--- src/rtl/video_types.sv ---
// +---------------------------------------------------------------+
// | video_types : shared video-subsystem types and address map     |
// | rev 1.0                                                        |
// +---------------------------------------------------------------+
`default_nettype none

package video_types;

  typedef enum logic [1:0] {
    ST_IDLE  = 2'd0,
    ST_REQ   = 2'd1,
    ST_READ  = 2'd2,
    ST_WRITE = 2'd3
  } dma_state_t;

  localparam logic [15:0] DMA_REG_ADDR = 16'hFF46;
  localparam int          OAM_SIZE     = 160;
  localparam logic [15:0] OAM_BASE     = 16'hFE00;

endpackage

`default_nettype wire

--- src/rtl/oam_dma_ctrl.sv ---
// +---------------------------------------------------------------+
// | oam_dma_ctrl : CPU-started block copy of XFER_LEN bytes to OAM |
// | rev 1.0                                                        |
// +---------------------------------------------------------------+
`default_nettype none

module oam_dma_ctrl #(
  parameter logic [15:0] DMA_REG_ADDR = video_types::DMA_REG_ADDR,
  parameter logic [15:0] OAM_BASE     = video_types::OAM_BASE,
  parameter int          XFER_LEN     = video_types::OAM_SIZE
) (
  input  logic        clk,
  input  logic        reset,
  input  logic [15:0] cpu_addr,
  input  logic [7:0]  cpu_wdata,
  input  logic        cpu_we,
  input  logic        cpu_re,
  output logic        cpu_hit,
  output logic [7:0]  cpu_rdata,
  output logic        bus_req,
  input  logic        bus_gnt,
  output logic [15:0] m_addr,
  output logic        m_rd,
  input  logic [7:0]  m_rdata,
  output logic        m_wr,
  output logic [7:0]  m_wdata,
  output logic        dma_active,
  output logic        dma_done
);

  import video_types::*;

  localparam logic [7:0] LAST_IDX = 8'(XFER_LEN - 1);

  dma_state_t  state_q, state_d;
  logic [7:0]  dma_reg_q, dma_reg_d;
  logic [15:0] src_q, src_d;
  logic [7:0]  idx_q, idx_d;
  logic [7:0]  data_q, data_d;
  logic        done_q, done_d;
  logic        start;

  assign cpu_hit    = (cpu_addr == DMA_REG_ADDR);
  assign start      = cpu_we && cpu_hit;
  assign cpu_rdata  = (cpu_re && cpu_hit) ? dma_reg_q : 8'h00;
  assign dma_active = (state_q != ST_IDLE);
  assign dma_done   = done_q;

  always_ff @(posedge clk or posedge reset) begin
    if (reset) begin
      state_q   <= ST_IDLE;
      dma_reg_q <= 8'h00;
      src_q     <= 16'h0000;
      idx_q     <= 8'h00;
      data_q    <= 8'h00;
      done_q    <= 1'b0;
    end else begin
      state_q   <= state_d;
      dma_reg_q <= dma_reg_d;
      src_q     <= src_d;
      idx_q     <= idx_d;
      data_q    <= data_d;
      done_q    <= done_d;
    end
  end

  always_comb begin
    state_d   = state_q;
    dma_reg_d = dma_reg_q;
    src_d     = src_q;
    idx_d     = idx_q;
    data_d    = data_q;
    done_d    = 1'b0;
    bus_req   = 1'b0;
    m_addr    = 16'h0000;
    m_rd      = 1'b0;
    m_wr      = 1'b0;
    m_wdata   = 8'h00;

    // Without grant the strobes drop and every register holds, so the step replays.
    case (state_q)
      ST_IDLE: ;
      ST_REQ: begin
        bus_req = 1'b1;
        if (bus_gnt) state_d = ST_READ;
      end
      ST_READ: begin
        bus_req = 1'b1;
        m_addr  = src_q + {8'h00, idx_q};
        m_rd    = bus_gnt;
        if (bus_gnt) begin
          data_d  = m_rdata;
          state_d = ST_WRITE;
        end
      end
      ST_WRITE: begin
        bus_req = 1'b1;
        m_addr  = OAM_BASE + {8'h00, idx_q};
        m_wdata = data_q;
        m_wr    = bus_gnt;
        if (bus_gnt) begin
          if (idx_q == LAST_IDX) begin
            state_d = ST_IDLE;
            done_d  = 1'b1;
          end else begin
            idx_d   = idx_q + 8'd1;
            state_d = ST_READ;
          end
        end
      end
      default: state_d = ST_IDLE;
    endcase

    // A start write restarts from any state; the strobe above still goes out.
    if (start) begin
      dma_reg_d = cpu_wdata;
      src_d     = {cpu_wdata, 8'h00};
      idx_d     = 8'h00;
      state_d   = ST_REQ;
      done_d    = 1'b0;
    end
  end

endmodule

`default_nettype wire
--- config.mk ---
export PLATFORM = ihp-sg13g2
export DESIGN_NAME = oam_dma_ctrl
export DESIGN_NICKNAME = d
export VERILOG_FILES = /design/src/rtl/video_types.sv /design/src/rtl/oam_dma_ctrl.sv
export SDC_FILE = /design/constraint.sdc
export NUM_CORES = 1
export LEC_CHECK = 0
export BUFFER_PORTS_ARGS = -buffer_cell sg13g2_buf_2
export CAP_MARGIN = 10
export CORE_MARGIN = 22
export CORE_UTILIZATION = 43
export DETAILED_ROUTE_END_ITERATION = 10
export PLACE_DENSITY = 0.81
export SLEW_MARGIN = 15
export SYNTH_ARGS = -nofsm -noshare
export SYNTH_HDL_FRONTEND = slang
export SYNTH_SLANG_ARGS = --single-unit
--- constraint.sdc ---
create_clock -name clk -period 1.4 [get_ports clk]
set_input_delay 0.35 -clock clk [delete_from_list [all_inputs] [get_ports clk]]
set_output_delay 0.35 -clock clk [all_outputs]
set_load 0.01 [all_outputs]
* After elaboration in Yosys (flattened, before gate mapping)
Cells that the tools add are included.
** Word-level totals
- Logic and storage cells :: 47
- Bits of input ports :: 37
- Register bits :: 27
- Output and inout port bits :: 38
** Cells by class
- Equality and inequality tests :: 9
- Multiplexer cells :: 20
- Reduce and logical (&&, ||, !) cells :: 10
- Add/sub/neg operators :: 3
** Operators with widths (number)
- 2-to-1 mux 8 bit :: 6
- case mux 16 bit (2 select lines) :: 1
- adder 16 x 8 -> 16 bit :: 1
- equality test 16 bit, second input constant :: 1
- adder 10 x 9 -> 11 bit, first input constant :: 1
- 2-to-1 mux 2 bit :: 5
- inequality test 3 bit, second input constant :: 3
- adder 8 x 1 -> 8 bit, second input constant :: 1
- equality test 8 bit, second input constant :: 1
- 2-to-1 mux 1 bit :: 7
- case mux 2 bit (3 select lines) :: 1
- nonzero test 2 bit :: 3
- equality test 2 bit, second input constant :: 2
- AND reduction 4 bit :: 1
- nonzero test 4 bit :: 1
- AND reduction 3 bit :: 1
- OR reduction 3 bit :: 1
- equality test 2 x 1 -> 1 bit, second input constant :: 1
- logical AND 1 bit :: 2
- inequality test 2 bit, second input constant :: 1
- AND reduction 2 bit :: 1

* Longest topological paths before layout
Gate-level depths: netlist (run 1).
- Depth in word-level cells :: 5
- Gate-level depth with buffers :: 5
- Mapped depth without buffers :: 5

* Least setup slack after synthesis (run 1)
OpenSTA, ideal clock, no wires.
- Path type :: input-to-reg
- Start :: in cpu_addr[11]
- End :: reg src_q[9]
- Buffers on the path :: 1
- Setup slack :: -55 ps
- Required time :: 1278 ps
- Arrival time :: 1333 ps
- Cell stages on the path :: 5
- Library setup time :: 122 ps
- Cells stage by stage :: nor2b_2 > nand4_1 > nor4_2 > buf_8 > mux2_1
** Between the ends
- Word-level cells in the longest chain between the ends :: 2
** Ends and longest elaborated chain
- start: declaration :: RTL line oam_dma_ctrl.sv:14 : input logic [15:0] cpu_addr,
- equality test 16 bit :: RTL line oam_dma_ctrl.sv:43 : assign cpu_hit = (cpu_addr == DMA_REG_ADDR);
- logical AND 1 bit :: RTL line oam_dma_ctrl.sv:44 : assign start = cpu_we && cpu_hit;
- end signal: assignment :: RTL line oam_dma_ctrl.sv:60 : src_q <= src_d;
- end: declaration :: RTL line oam_dma_ctrl.sv:37 : logic [15:0] src_q, src_d;
Every way passes these cells.
A chain may end at the register's enable or synchronous reset.

* Worst setup path in the final report (run 1)
- Start :: in cpu_addr[6]
- End :: out cpu_rdata[6]
** Between the ends
- Word-level cells in the longest chain between the ends :: 3
** Ends and longest elaborated chain
- equality test 16 bit :: RTL line oam_dma_ctrl.sv:43
- logical AND 1 bit :: RTL line oam_dma_ctrl.sv:45 : assign cpu_rdata = (cpu_re && cpu_hit) ? dma_reg_q : 8'h00;
- 2-to-1 mux 8 bit :: RTL line oam_dma_ctrl.sv:45
- end: declaration :: RTL line oam_dma_ctrl.sv:19 : output logic [7:0] cpu_rdata,
Every way passes these cells.

==> results of run 1 <==
logic make-up after synthesis:
kind of cell / count (synthesis) / share of synthesized area, %
buffers and inverters: 22 / 5.655
XOR/XNOR: 2 / 1.103
multiplexers: 17 / 12.14
AO/OA/AOI/OAI: 16 / 6.138
AND/OR/NAND/NOR: 67 / 24.69
flip-flops: 27 / 50.28
registers in the layout, indices dropped and copies added (netlist names):
register / count
src_q: 8
data_q: 8
dma_done: 1
idx_q: 8
state_q: 2
worst max-delay path: cells and delay by family:
kind	cells	cell delay, ns
buffers and inverters	3	0.28
and+or+nand+nor	4	0.51
synthesized netlist by cell type:
master,count
a21oi_1,4
a221oi_1,3
and2_1,29
and4_1,1
buf_1,6
buf_8,1
dfrbpq_1,27
inv_1,15
mux2_1,11
mux2_2,6
nand2_1,3
nand2b_1,2
nand3_1,2
nand3b_1,2
nand4_1,7
nor2_1,7
nor2b_1,5
nor2b_2,1
nor3_1,3
nor4_1,1
nor4_2,2
o21ai_1,9
or2_1,1
or3_1,1
xor2_1,2
repair_timing:
item,in CTS,in global routing
resized for setup,3,3
setup endpoints to repair,8,10
pin swaps,3,2
worst paths after layout:
check	from	slack, ns	endpoint	depth (start not counted)
max in group asynchronous	reset	0.62	src_q[8]	3
setup reg to reg	state_q[1]	0.27	idx_q[5]	4
min in group asynchronous	reset	0.50	idx_q[5]	2
hold / removal	cpu_we	0.32	state_q[1]	2
setup / recovery	cpu_addr[6]	-0.08	cpu_rdata[6]	7
hold reg to reg	data_q[5]	0.32	data_q[5]	1
per-stage QoR:
| step | cells | hold slack [ns] | total power, W | setup TNS, ns |
|---|---|---|---|---|
| after floorplan | 151 | 0.2981 | 0.001770 | -0.1138 |
| after global placement | 233 | 0.3089 | 0.002095 | -0.5864 |
| after detailed placement | 233 | 0.3092 | 0.002111 | -0.7721 |
| after CTS | 239 | 0.3152 | 0.002407 | -0.6054 |
| after global routing | 239 | 0.3112 | 0.002503 | -1.179 |
| final | 239 | 0.3214 | 0.002388 | -0.5757 |
per-layer routing:
metal   vias up  share of wire [%]
Metal5        -                  0
Metal4        0               0.52
Metal3        6                 45
Metal2      519                 55
Metal1      704                  -
power groups by stage:
| stage | registers [W] | clock network [W] | logic, W |
|---|---|---|---|
| final | 0.00134 | 0.000288 | 0.000760 |
| after global routing | 0.00135 | 0.000321 | 0.000829 |
| after CTS | 0.00134 | 0.000297 | 0.000770 |
| after detailed placement | 0.00135 | 0 | 0.000757 |
| after global placement | 0.00135 | 0 | 0.000747 |
| after floorplan | 0.00132 | 0 | 0.000449 |
final cells by class:
type	count	area, sq um	share of cell area [%]
Sequential cell	27	1323	37.83
Clock inverter	1	5.443	0.1557
Multi-Input combinational cell	102	1170	33.47
Timing Repair Buffer	89	841.9	24.08
Clock buffer	5	72.58	2.076
Inverter	15	83.46	2.387
==> flow_metrics.tcl, run 1 <==
set metrics [dict create \
    fin_crit_ns 1.482 \
    yosysTopAreaCell "dfrbpq_1" \
    slowest_delay_ns 0.16 \
    postPlaceCellArea_sq_um 3362 \
    final_cell_mix "buf_2, and2_1, dfrbpq_1" \
    htree_levels 2 \
    cts_root_buf "buf_4" \
    num_io_pins 75 \
    finalMaxSlewViolations 0 \
    vias_per_cell 5.142 \
    mostFrequentLayoutCell "buf_2" \
    post-place-ws_ns -0.08890 \
    syn_avg_cell_area_sq_um 17.42 \
    grt_pass1_vias 1311 \
    p_leak_nw 168.2 \
    start_util_pct 44.75 \
    p_comb_share_pct 31.8 \
    tightest_slew_ns 0.2537 \
    p_int_w 0.001783 \
    status "finished with violations" \
    slowest_stage "nand4_1" \
    grt_usage_pct 5.509 \
    p_sw_w 0.0006049 \
    top_usage_layer "Metal2" \
    drt-total-wl_um 5961 \
    die_area_sq_um 14940 \
    final.setup.worst_slack_ns -0.08175 \
    clk_pin_slew_ns 0.05 \
    fin_crit_sh_pct 105.8 \
    hp-class "primary input to flip-flop" \
    final_hold_viol_count 0 \
    post-route-util_pct 59.48 \
    metal3_usage_pct 8.857 \
    startpoint_type "primary input" \
    drc_errors 0 \
    synth_nets 188 \
    seq_power_share_pct 56.1 \
    dp.final_hpwl_um 5021 \
    layout-drive-gt1-share_pct 38.91 \
    synth-seq-cells 27 \
    die_h_um 122.2 \
    ys_seq_area_share_pct 50.28 \
    cap_violations 0 \
    die_w_um 122.2 \
    numCtsBuffers 5 \
    syn-cell-area_sq_um 2631 \
    vias 1229 \
    fillCellCount 332 \
    cts_tree "done" \
    synth_cell_types 25 \
    route.metal3.wl_um 2663 \
    end_kind "output port" \
    final_nets 277 \
    syn_to_final_growth_pct 32.90 \
    drv_fanout 0 \
    portBuffers 74 \
    drtIter0Drc 40 \
    path_class "primary input to output port" \
    fin_area_sq_um 3496 \
    clock_power_share_pct 12.1 \
    metal4_usage_pct 0 \
    grt_max_degree 9 \
    peakVddDrop_mv 4.975 \
    rows 20 \
    path_cells "buf_8 > nor2b_2 > nand4_1 > nor4_2 > buf_2 > and2_1 > buf_2" \
    cp_common_cell "buf_2" \
    worstPathMaxFanout 8 \
    tapCellCount 0 \
    postRouteAntennaNets 0 \
    diodes 0 \
    cts.sinks 27 \
    power.density_nw_per_um2 682.9 \
    use_metal2_pct 13.79 \
    yosysTopAreaCellShare_pct 50.28 \
    ctsHoldBuffers 0 \
    relSlewSlack_pct 89.88 \
    rsz0062_at_grt "yes" \
    grt_pass1_wl_um 8740 \
    cp.arrival_ns 1.13 \
    synth_area_leaders "dfrbpq_1, and2_1, mux2_1" \
    violations "setup timing" \
    fin_worst_skew_ns 0.004319 \
    critPathRequiredTime_ns 1.05 \
    route.metal4.wl_um 31 \
    insertion_delay_ns 0.20 \
    cts_setup_buffers 0 \
    grt_antenna_before_repair 0 \
    coreArea_sq_um 5879 \
    syn_inst 151 \
    fmax_mhz 674.9 \
    setup_viol 8 \
    switching_share_pct 25.34 \
    firstDrtPassIters 4 \
    drt-metal2-wl_um 3267 \
    place_congestion 0.6101 \
    clk_path_buf_depth 2 \
    yosys_warnings 1 \
    grt_remaining_overflow 0 \
    wl_per_cell_um 24.94 \
]
Power figures use the tool's default switching activity.
==> inputs of run 2 (changes only) <==
ABC_AREA = 1   (was not set)
==> run 2 against run 1 <==
The flow now finishes without violations. Sequential cell count is the same. Hold slack lost 0.013 ns. Clock skew shrank 0.0026 ns. Wire length grew 3.5%. Fmax grew 8.0%. Critical path type unchanged. Critical endpoint unchanged. Highest routed layer unchanged.
==> flow_metrics.tcl, run 2 <==
set metrics [dict create \
    status "complete, no violations" \
    synth-seq-cells 27 \
    r2r_cells 7 \
    fin_crit_sh_pct 98.04 \
    switching_share_pct 22.14 \
    tightest_slew_ns 0.2129 \
    totalPowerFinal_w 0.002080 \
    drtIter0Drc 76 \
    grt_pass1_vias 1363 \
    syn_avg_cell_area_sq_um 14.31 \
    die_area_sq_um 14940 \
    final_cell_mix "buf_2, nand2_1, inv_1" \
    vias_per_cell 4.949 \
    postRouteAntennaNets 0 \
    rsz0062_at_grt "yes" \
    cp.arrival_ns 1.02 \
    syn_to_final_growth_pct 37.08 \
    synth_area_leaders "dfrbpq_1, nand2_1, nor2_1" \
    metal4_usage_pct 0 \
    path_class "primary input to output port" \
    grt_antenna_before_repair 0 \
    p_leak_nw 163.9 \
    worstPathMaxFanout 8 \
    syn_inst 184 \
    startpoint_type "primary input" \
    metal3_usage_pct 7.942 \
    drt-total-wl_um 6168 \
    die_h_um 122.2 \
    clock_power_share_pct 13.8 \
    use_metal2_pct 15.11 \
    tapCellCount 0 \
    finalMaxSlewViolations 0 \
    synth_cell_types 18 \
    top_usage_layer "Metal2" \
    grt_usage_pct 5.530 \
    hold_start "data_q[1]" \
    clk_path_buf_depth 2 \
    setup_tns_ns 0 \
    layout-drive-gt1-share_pct 38.91 \
    coreArea_sq_um 5879 \
    grt_max_degree 9 \
    p_comb_share_pct 23.9 \
    final_nets 313 \
    route.metal4.wl_um 40 \
    min_path_cells 2 \
    cap_violations 0 \
    yosysTopAreaCellShare_pct 50.24 \
    start_util_pct 44.78 \
    synth_common_cells "nand2_1, inv_1, nor2_1" \
    yosysMostFrequentCell "nand2_1" \
    firstDrtPassIters 4 \
    rows 20 \
    p_sw_w 0.0004604 \
    postPlaceCellArea_sq_um 3362 \
    htree_levels 2 \
    cp-startpoint "cpu_addr[3]" \
    clk_pin_slew_ns 0.05 \
    diodes 0 \
    die_w_um 122.2 \
    yosys_warnings 1 \
    mostFrequentLayoutCell "buf_2" \
    syn-cell-area_sq_um 2633 \
    reg_top3 "data_q: 8 flops, idx_q: 8 flops, src_q: 8 flops" \
    wl_per_cell_um 22.43 \
    p_int_w 0.001619 \
    num_io_pins 75 \
    setup_viol 0 \
    cts_root_buf "buf_4" \
    route.metal3.wl_um 2413 \
    fmax_mhz 728.6 \
    synth_nets 221 \
    end_kind "output port" \
    numCtsBuffers 5 \
    drv_fanout 0 \
    cts.sinks 27 \
    seq_power_share_pct 62.3 \
    fin_area_sq_um 3609 \
    synth_ff_type "dfrbpq_1" \
    vias 1361 \
    place_congestion 0.4835 \
    drt-metal2-wl_um 3714 \
    final_hold_viol_count 0 \
    cts_tree "done" \
    power.density_nw_per_um2 576.3 \
    ctsHoldBuffers 0 \
    peakVddDrop_mv 10.06 \
    fin_crit_ns 1.373 \
    ys_seq_area_share_pct 50.24 \
    critPathRequiredTime_ns 1.05 \
    grt_remaining_overflow 0 \
    dp.final_hpwl_um 5088 \
    r2r_start "state_q[1]" \
    fin_worst_skew_ns 0.001676 \
    hp-class "flip-flop to flip-flop" \
    portBuffers 74 \
    insertion_delay_ns 0.19 \
    drc_errors 0 \
    yosysTopAreaCell "dfrbpq_1" \
    relSlewSlack_pct 91.51 \
    grt_pass1_wl_um 8762 \
]
-- run 2: changes by cell type after synthesis, sizes merged, moves of 6 or more --
cell	change
nand2	+36
and2	-29
nor2	+21
inv	+15
mux2	-11
nor3	+7
a21oi	+6
nand4	-6
nor2b	+6
-- run 2: power by group through the flow --
| stage | logic [W] | registers [W] | clock network (W) |
|---|---|---|---|
| global placement | 0.000487 | 0.00130 | 0 |
| finish | 0.000498 | 0.00129 | 0.000287 |
| detailed placement | 0.000493 | 0.00131 | 0 |
| floorplan | 0.000291 | 0.00128 | 0 |
| global route | 0.000555 | 0.00131 | 0.000323 |
| CTS | 0.000497 | 0.00129 | 0.000295 |
-- run 2: final timing paths --
kind / end / slack (ns)
max: cpu_rdata[6] / 0.03
min: data_q[1] / 0.31
max reg2reg: data_q[1] / 0.31
min reg2reg: data_q[1] / 0.31
max in group asynchronous: src_q[13] / 0.63
min in group asynchronous: data_q[2] / 0.49
-- run 2: final cells by class --
class                      count  area, sq um
clock buffer                   5        72.58
fill                         335         2270
sequential                    27         1323
multi-input combinational    122         1121
inverter                      30        168.7
clock inverter                 1        5.443
timing repair buffer          90        918.1
-- run 2: kinds of logic (layout without fill, tap and decap cells) --
kind of cell | Yosys count | after routing | share of synthesized area, %
compound gates | 20 | 20 | 6.892
simple gates | 96 | 96 | 29.77
mux | 6 | 6 | 4.135
buf+inv | 35 | 126 | 8.959
flops | 27 | 27 | 50.24
-- run 2: what timing repair did --
item | in CTS | in global routing
resized for setup | 0 | 21
setup endpoints to repair | 0 | 9
setup buffers | 0 | 1
-- run 2: critical path: stages --
cell     delay, ns
buf_8         0.06
nor2_2        0.06
nand4_1       0.16
nor2_2        0.10
nand2_2       0.07
buf_8         0.09
nor2_2        0.05
buf_2         0.09
-- run 2: per-layer routing --
| metal | part of all wire (%) | vias up |
|---|---|---|
| Metal5 | 0 | - |
| Metal4 | 0.65 | 0 |
| Metal3 | 39 | 13 |
| Metal2 | 60 | 575 |
| Metal1 | - | 773 |
-- run 2: stage by stage --
| step | cells | hold WS, ns | setup WS [ns] | utilization [%] |
|---|---|---|---|---|
| detailed placement | 268 | 0.2955 | 0.004080 | 57.19 |
| floorplan | 184 | 0.2795 | 0.09743 | - |
| global placement | 268 | 0.2928 | 0.03113 | 57.19 |
| CTS | 274 | 0.3094 | 0.001640 | 58.52 |
| finish | 275 | 0.3086 | 0.02742 | 61.39 |
| global route | 275 | 0.3081 | -0.06048 | 61.39 |
==> inputs of run 3 (changes only) <==
CTS_BUF_LIST = sg13g2_buf_4 sg13g2_buf_8 sg13g2_buf_16   (was not set)
clock period = 1.15 ns   (was 1.4 ns; I/O delays follow)
==> run 3 against run 2 <==
The flow now finishes with violations (setup timing). Utilization grew 0.37 points. Critical path depth up 1. Global-route usage up 0.59 points. Sequential share of layout area shrank 0.12 points. Non-clock buffer count rose by 4. Sequential power grew 22%. First-iteration DRC count grew 5.3%. Die area unchanged. Count of clock-buffer cells in the layout unchanged. Via count is 3.7% higher. Sequential cell count did not move. Worst setup slack got worse by 0.20 ns. Highest routed layer unchanged.
==> flow_metrics.tcl, run 3 (synthesized netlist as in run 2, its figures left out) <==
set metrics [dict create \
    fmax_mhz 757.5 \
    multi_input_area_sq_um 1125 \
    min_path_cells 3 \
    wl_per_cell_um 23.31 \
    die_w_um 122.2 \
    tapCellCount 0 \
    worstPathMaxFanout 2 \
    fin_crit_sh_pct 114.8 \
    clk_path_buf_depth 2 \
    hp-class "primary input to flip-flop" \
    grt_pass1_vias 1440 \
    cts_root_buf "buf_4" \
    tightest_slew_ns 0.2206 \
    rows 20 \
    top_usage_layer "Metal2" \
    setup_viol 9 \
    final_cell_mix "buf_2, nand2_1, inv_1" \
    dp.final_hpwl_um 5182 \
    r2r_cells 8 \
    finalMaxSlewViolations 0 \
    reg2reg_setup_slack_ns 0.15 \
    coreArea_sq_um 5879 \
    reg_top3 "data_q: 8 flops, idx_q: 8 flops, src_q: 8 flops" \
    ctsHoldBuffers 0 \
    peakVddDrop_mv 5.712 \
    use_metal2_pct 17.02 \
    grt_remaining_overflow 0 \
    drt-total-wl_um 6504 \
    metal4_usage_pct 0 \
    cp-startpoint "cpu_addr[12]" \
    htree_levels 2 \
    relSlewSlack_pct 91.20 \
    status "finished with violations" \
    hold_start "cpu_wdata[6]" \
    place_inst 270 \
    startpoint_type "primary input" \
    postRouteAntennaNets 0 \
    cts_tree "done" \
    critPathRequiredTime_ns 0.86 \
    holdPathEnd "src_q[14]" \
    die_area_sq_um 14940 \
    die_h_um 122.2 \
    syn_to_final_growth_pct 37.90 \
    drv_fanout 0 \
    insertion_delay_ns 0.20 \
    regArea_sq_um 1326 \
    rsz0062_at_grt "yes" \
    firstDrtPassIters 4 \
    drtIter0Drc 80 \
    place_congestion 0.4817 \
    fin_crit_ns 1.320 \
    diodes 0 \
    route.metal4.wl_um 70 \
    vias 1412 \
    cp.arrival_ns 1.03 \
    rr_endpoint "idx_q[7]" \
    violations "setup timing" \
    grt_usage_pct 6.118 \
    grt_antenna_before_repair 0 \
    post-route-util_pct 61.76 \
    fin_worst_skew_ns 0.009597 \
    totalPowerFinal_w 0.002543 \
    portBuffers 74 \
    power.density_nw_per_um2 700.5 \
    grt_pass1_wl_um 9648 \
    cap_violations 0 \
    grt_max_degree 9 \
    layout-drive-gt1-share_pct 40.86 \
    num_io_pins 75 \
    r2r_start "idx_q[0]" \
    final_hold_viol_count 0 \
    final_nets 317 \
    numCtsBuffers 5 \
    p_leak_nw 164.4 \
    final_cells 279 \
    mostFrequentLayoutCell "buf_2" \
    cts.sinks 27 \
    vias_per_cell 5.061 \
    metal3_usage_pct 8.560 \
    drc_errors 0 \
    route.metal3.wl_um 2487 \
    start_util_pct 44.78 \
    path_class "primary input to output port" \
    final.setup.worst_slack_ns -0.1702 \
    clk_pin_slew_ns 0.05 \
    end_kind "output port" \
    fillCellCount 328 \
    drt-metal2-wl_um 3945 \
]
run 3: cell count changes in the layout (fill, tap and decap cells not counted):
cell      delta
buf_4        +1
dfrbpq_1     -2
nor3_2       +1
nor2_2       -1
buf_8        -2
buf_2        +6
nor2_1       +1
nor3_1       -1
buf_1        -1
dfrbpq_2     +2
run 3: metal layers:
metal,vias to the layer above,share of wire [%]
Metal5,-,0
Metal4,0,1.1
Metal3,25,38
Metal2,609,61
Metal1,778,-
run 3: worst max-delay path by stage:
stage                     cells after the start  slack [ns]      endpoint
after global placement                        7       -0.07  cpu_rdata[0]
after global routing                          8       -0.25  cpu_rdata[4]
final                                         9       -0.17  cpu_rdata[5]
after CTS                                     9       -0.12  cpu_rdata[5]
after detailed placement                      7       -0.14  cpu_rdata[5]
after floorplan                               5        0.01  cpu_rdata[0]
run 3: stage by stage:
stage	setup TNS [ns]	hold WS [ns]	area [sq um]	setup slack [ns]
3_5_place_dp	-1.220	0.2955	3398	-0.1363
3_3_place_gp	-0.6206	0.2939	3398	-0.07006
5_1_grt	-2.037	0.2398	3631	-0.2495
6_report	-1.307	0.2445	3631	-0.1702
4_1_cts	-0.9576	0.2440	3594	-0.1221
2_1_floorplan	0	0.2795	2636	0.01298
run 3: power breakdown:
group / switching [W] / internal (W)
sequential: 0.0000923 / 0.00149
clock: 0.000199 / 0.000164
combinational: 0.000285 / 0.000317
run 3: what timing repair did:
action,in CTS,in global routing
hold endpoints to repair,0,0
pin swaps,4,3
setup buffers,3,1
setup endpoints to repair,26,31
gates resized for setup,17,6
run 3: layout make-up:
cell class | instances | area share, %
clock buffers | 5 | 1.999
flip-flops and latches | 27 | 36.53
multi-input cells | 122 | 30.98
inverters | 30 | 4.648
repair buffers | 94 | 25.69
clock inverters | 1 | 0.1499
run 3: worst max-delay path, stage by stage:
cell	delay, ns
buf_2	0.06
nand2_2	0.04
inv_1	0.05
nand4_1	0.17
nor2_2	0.10
nand2_2	0.08
buf_2	0.10
nor2_2	0.05
buf_2	0.09
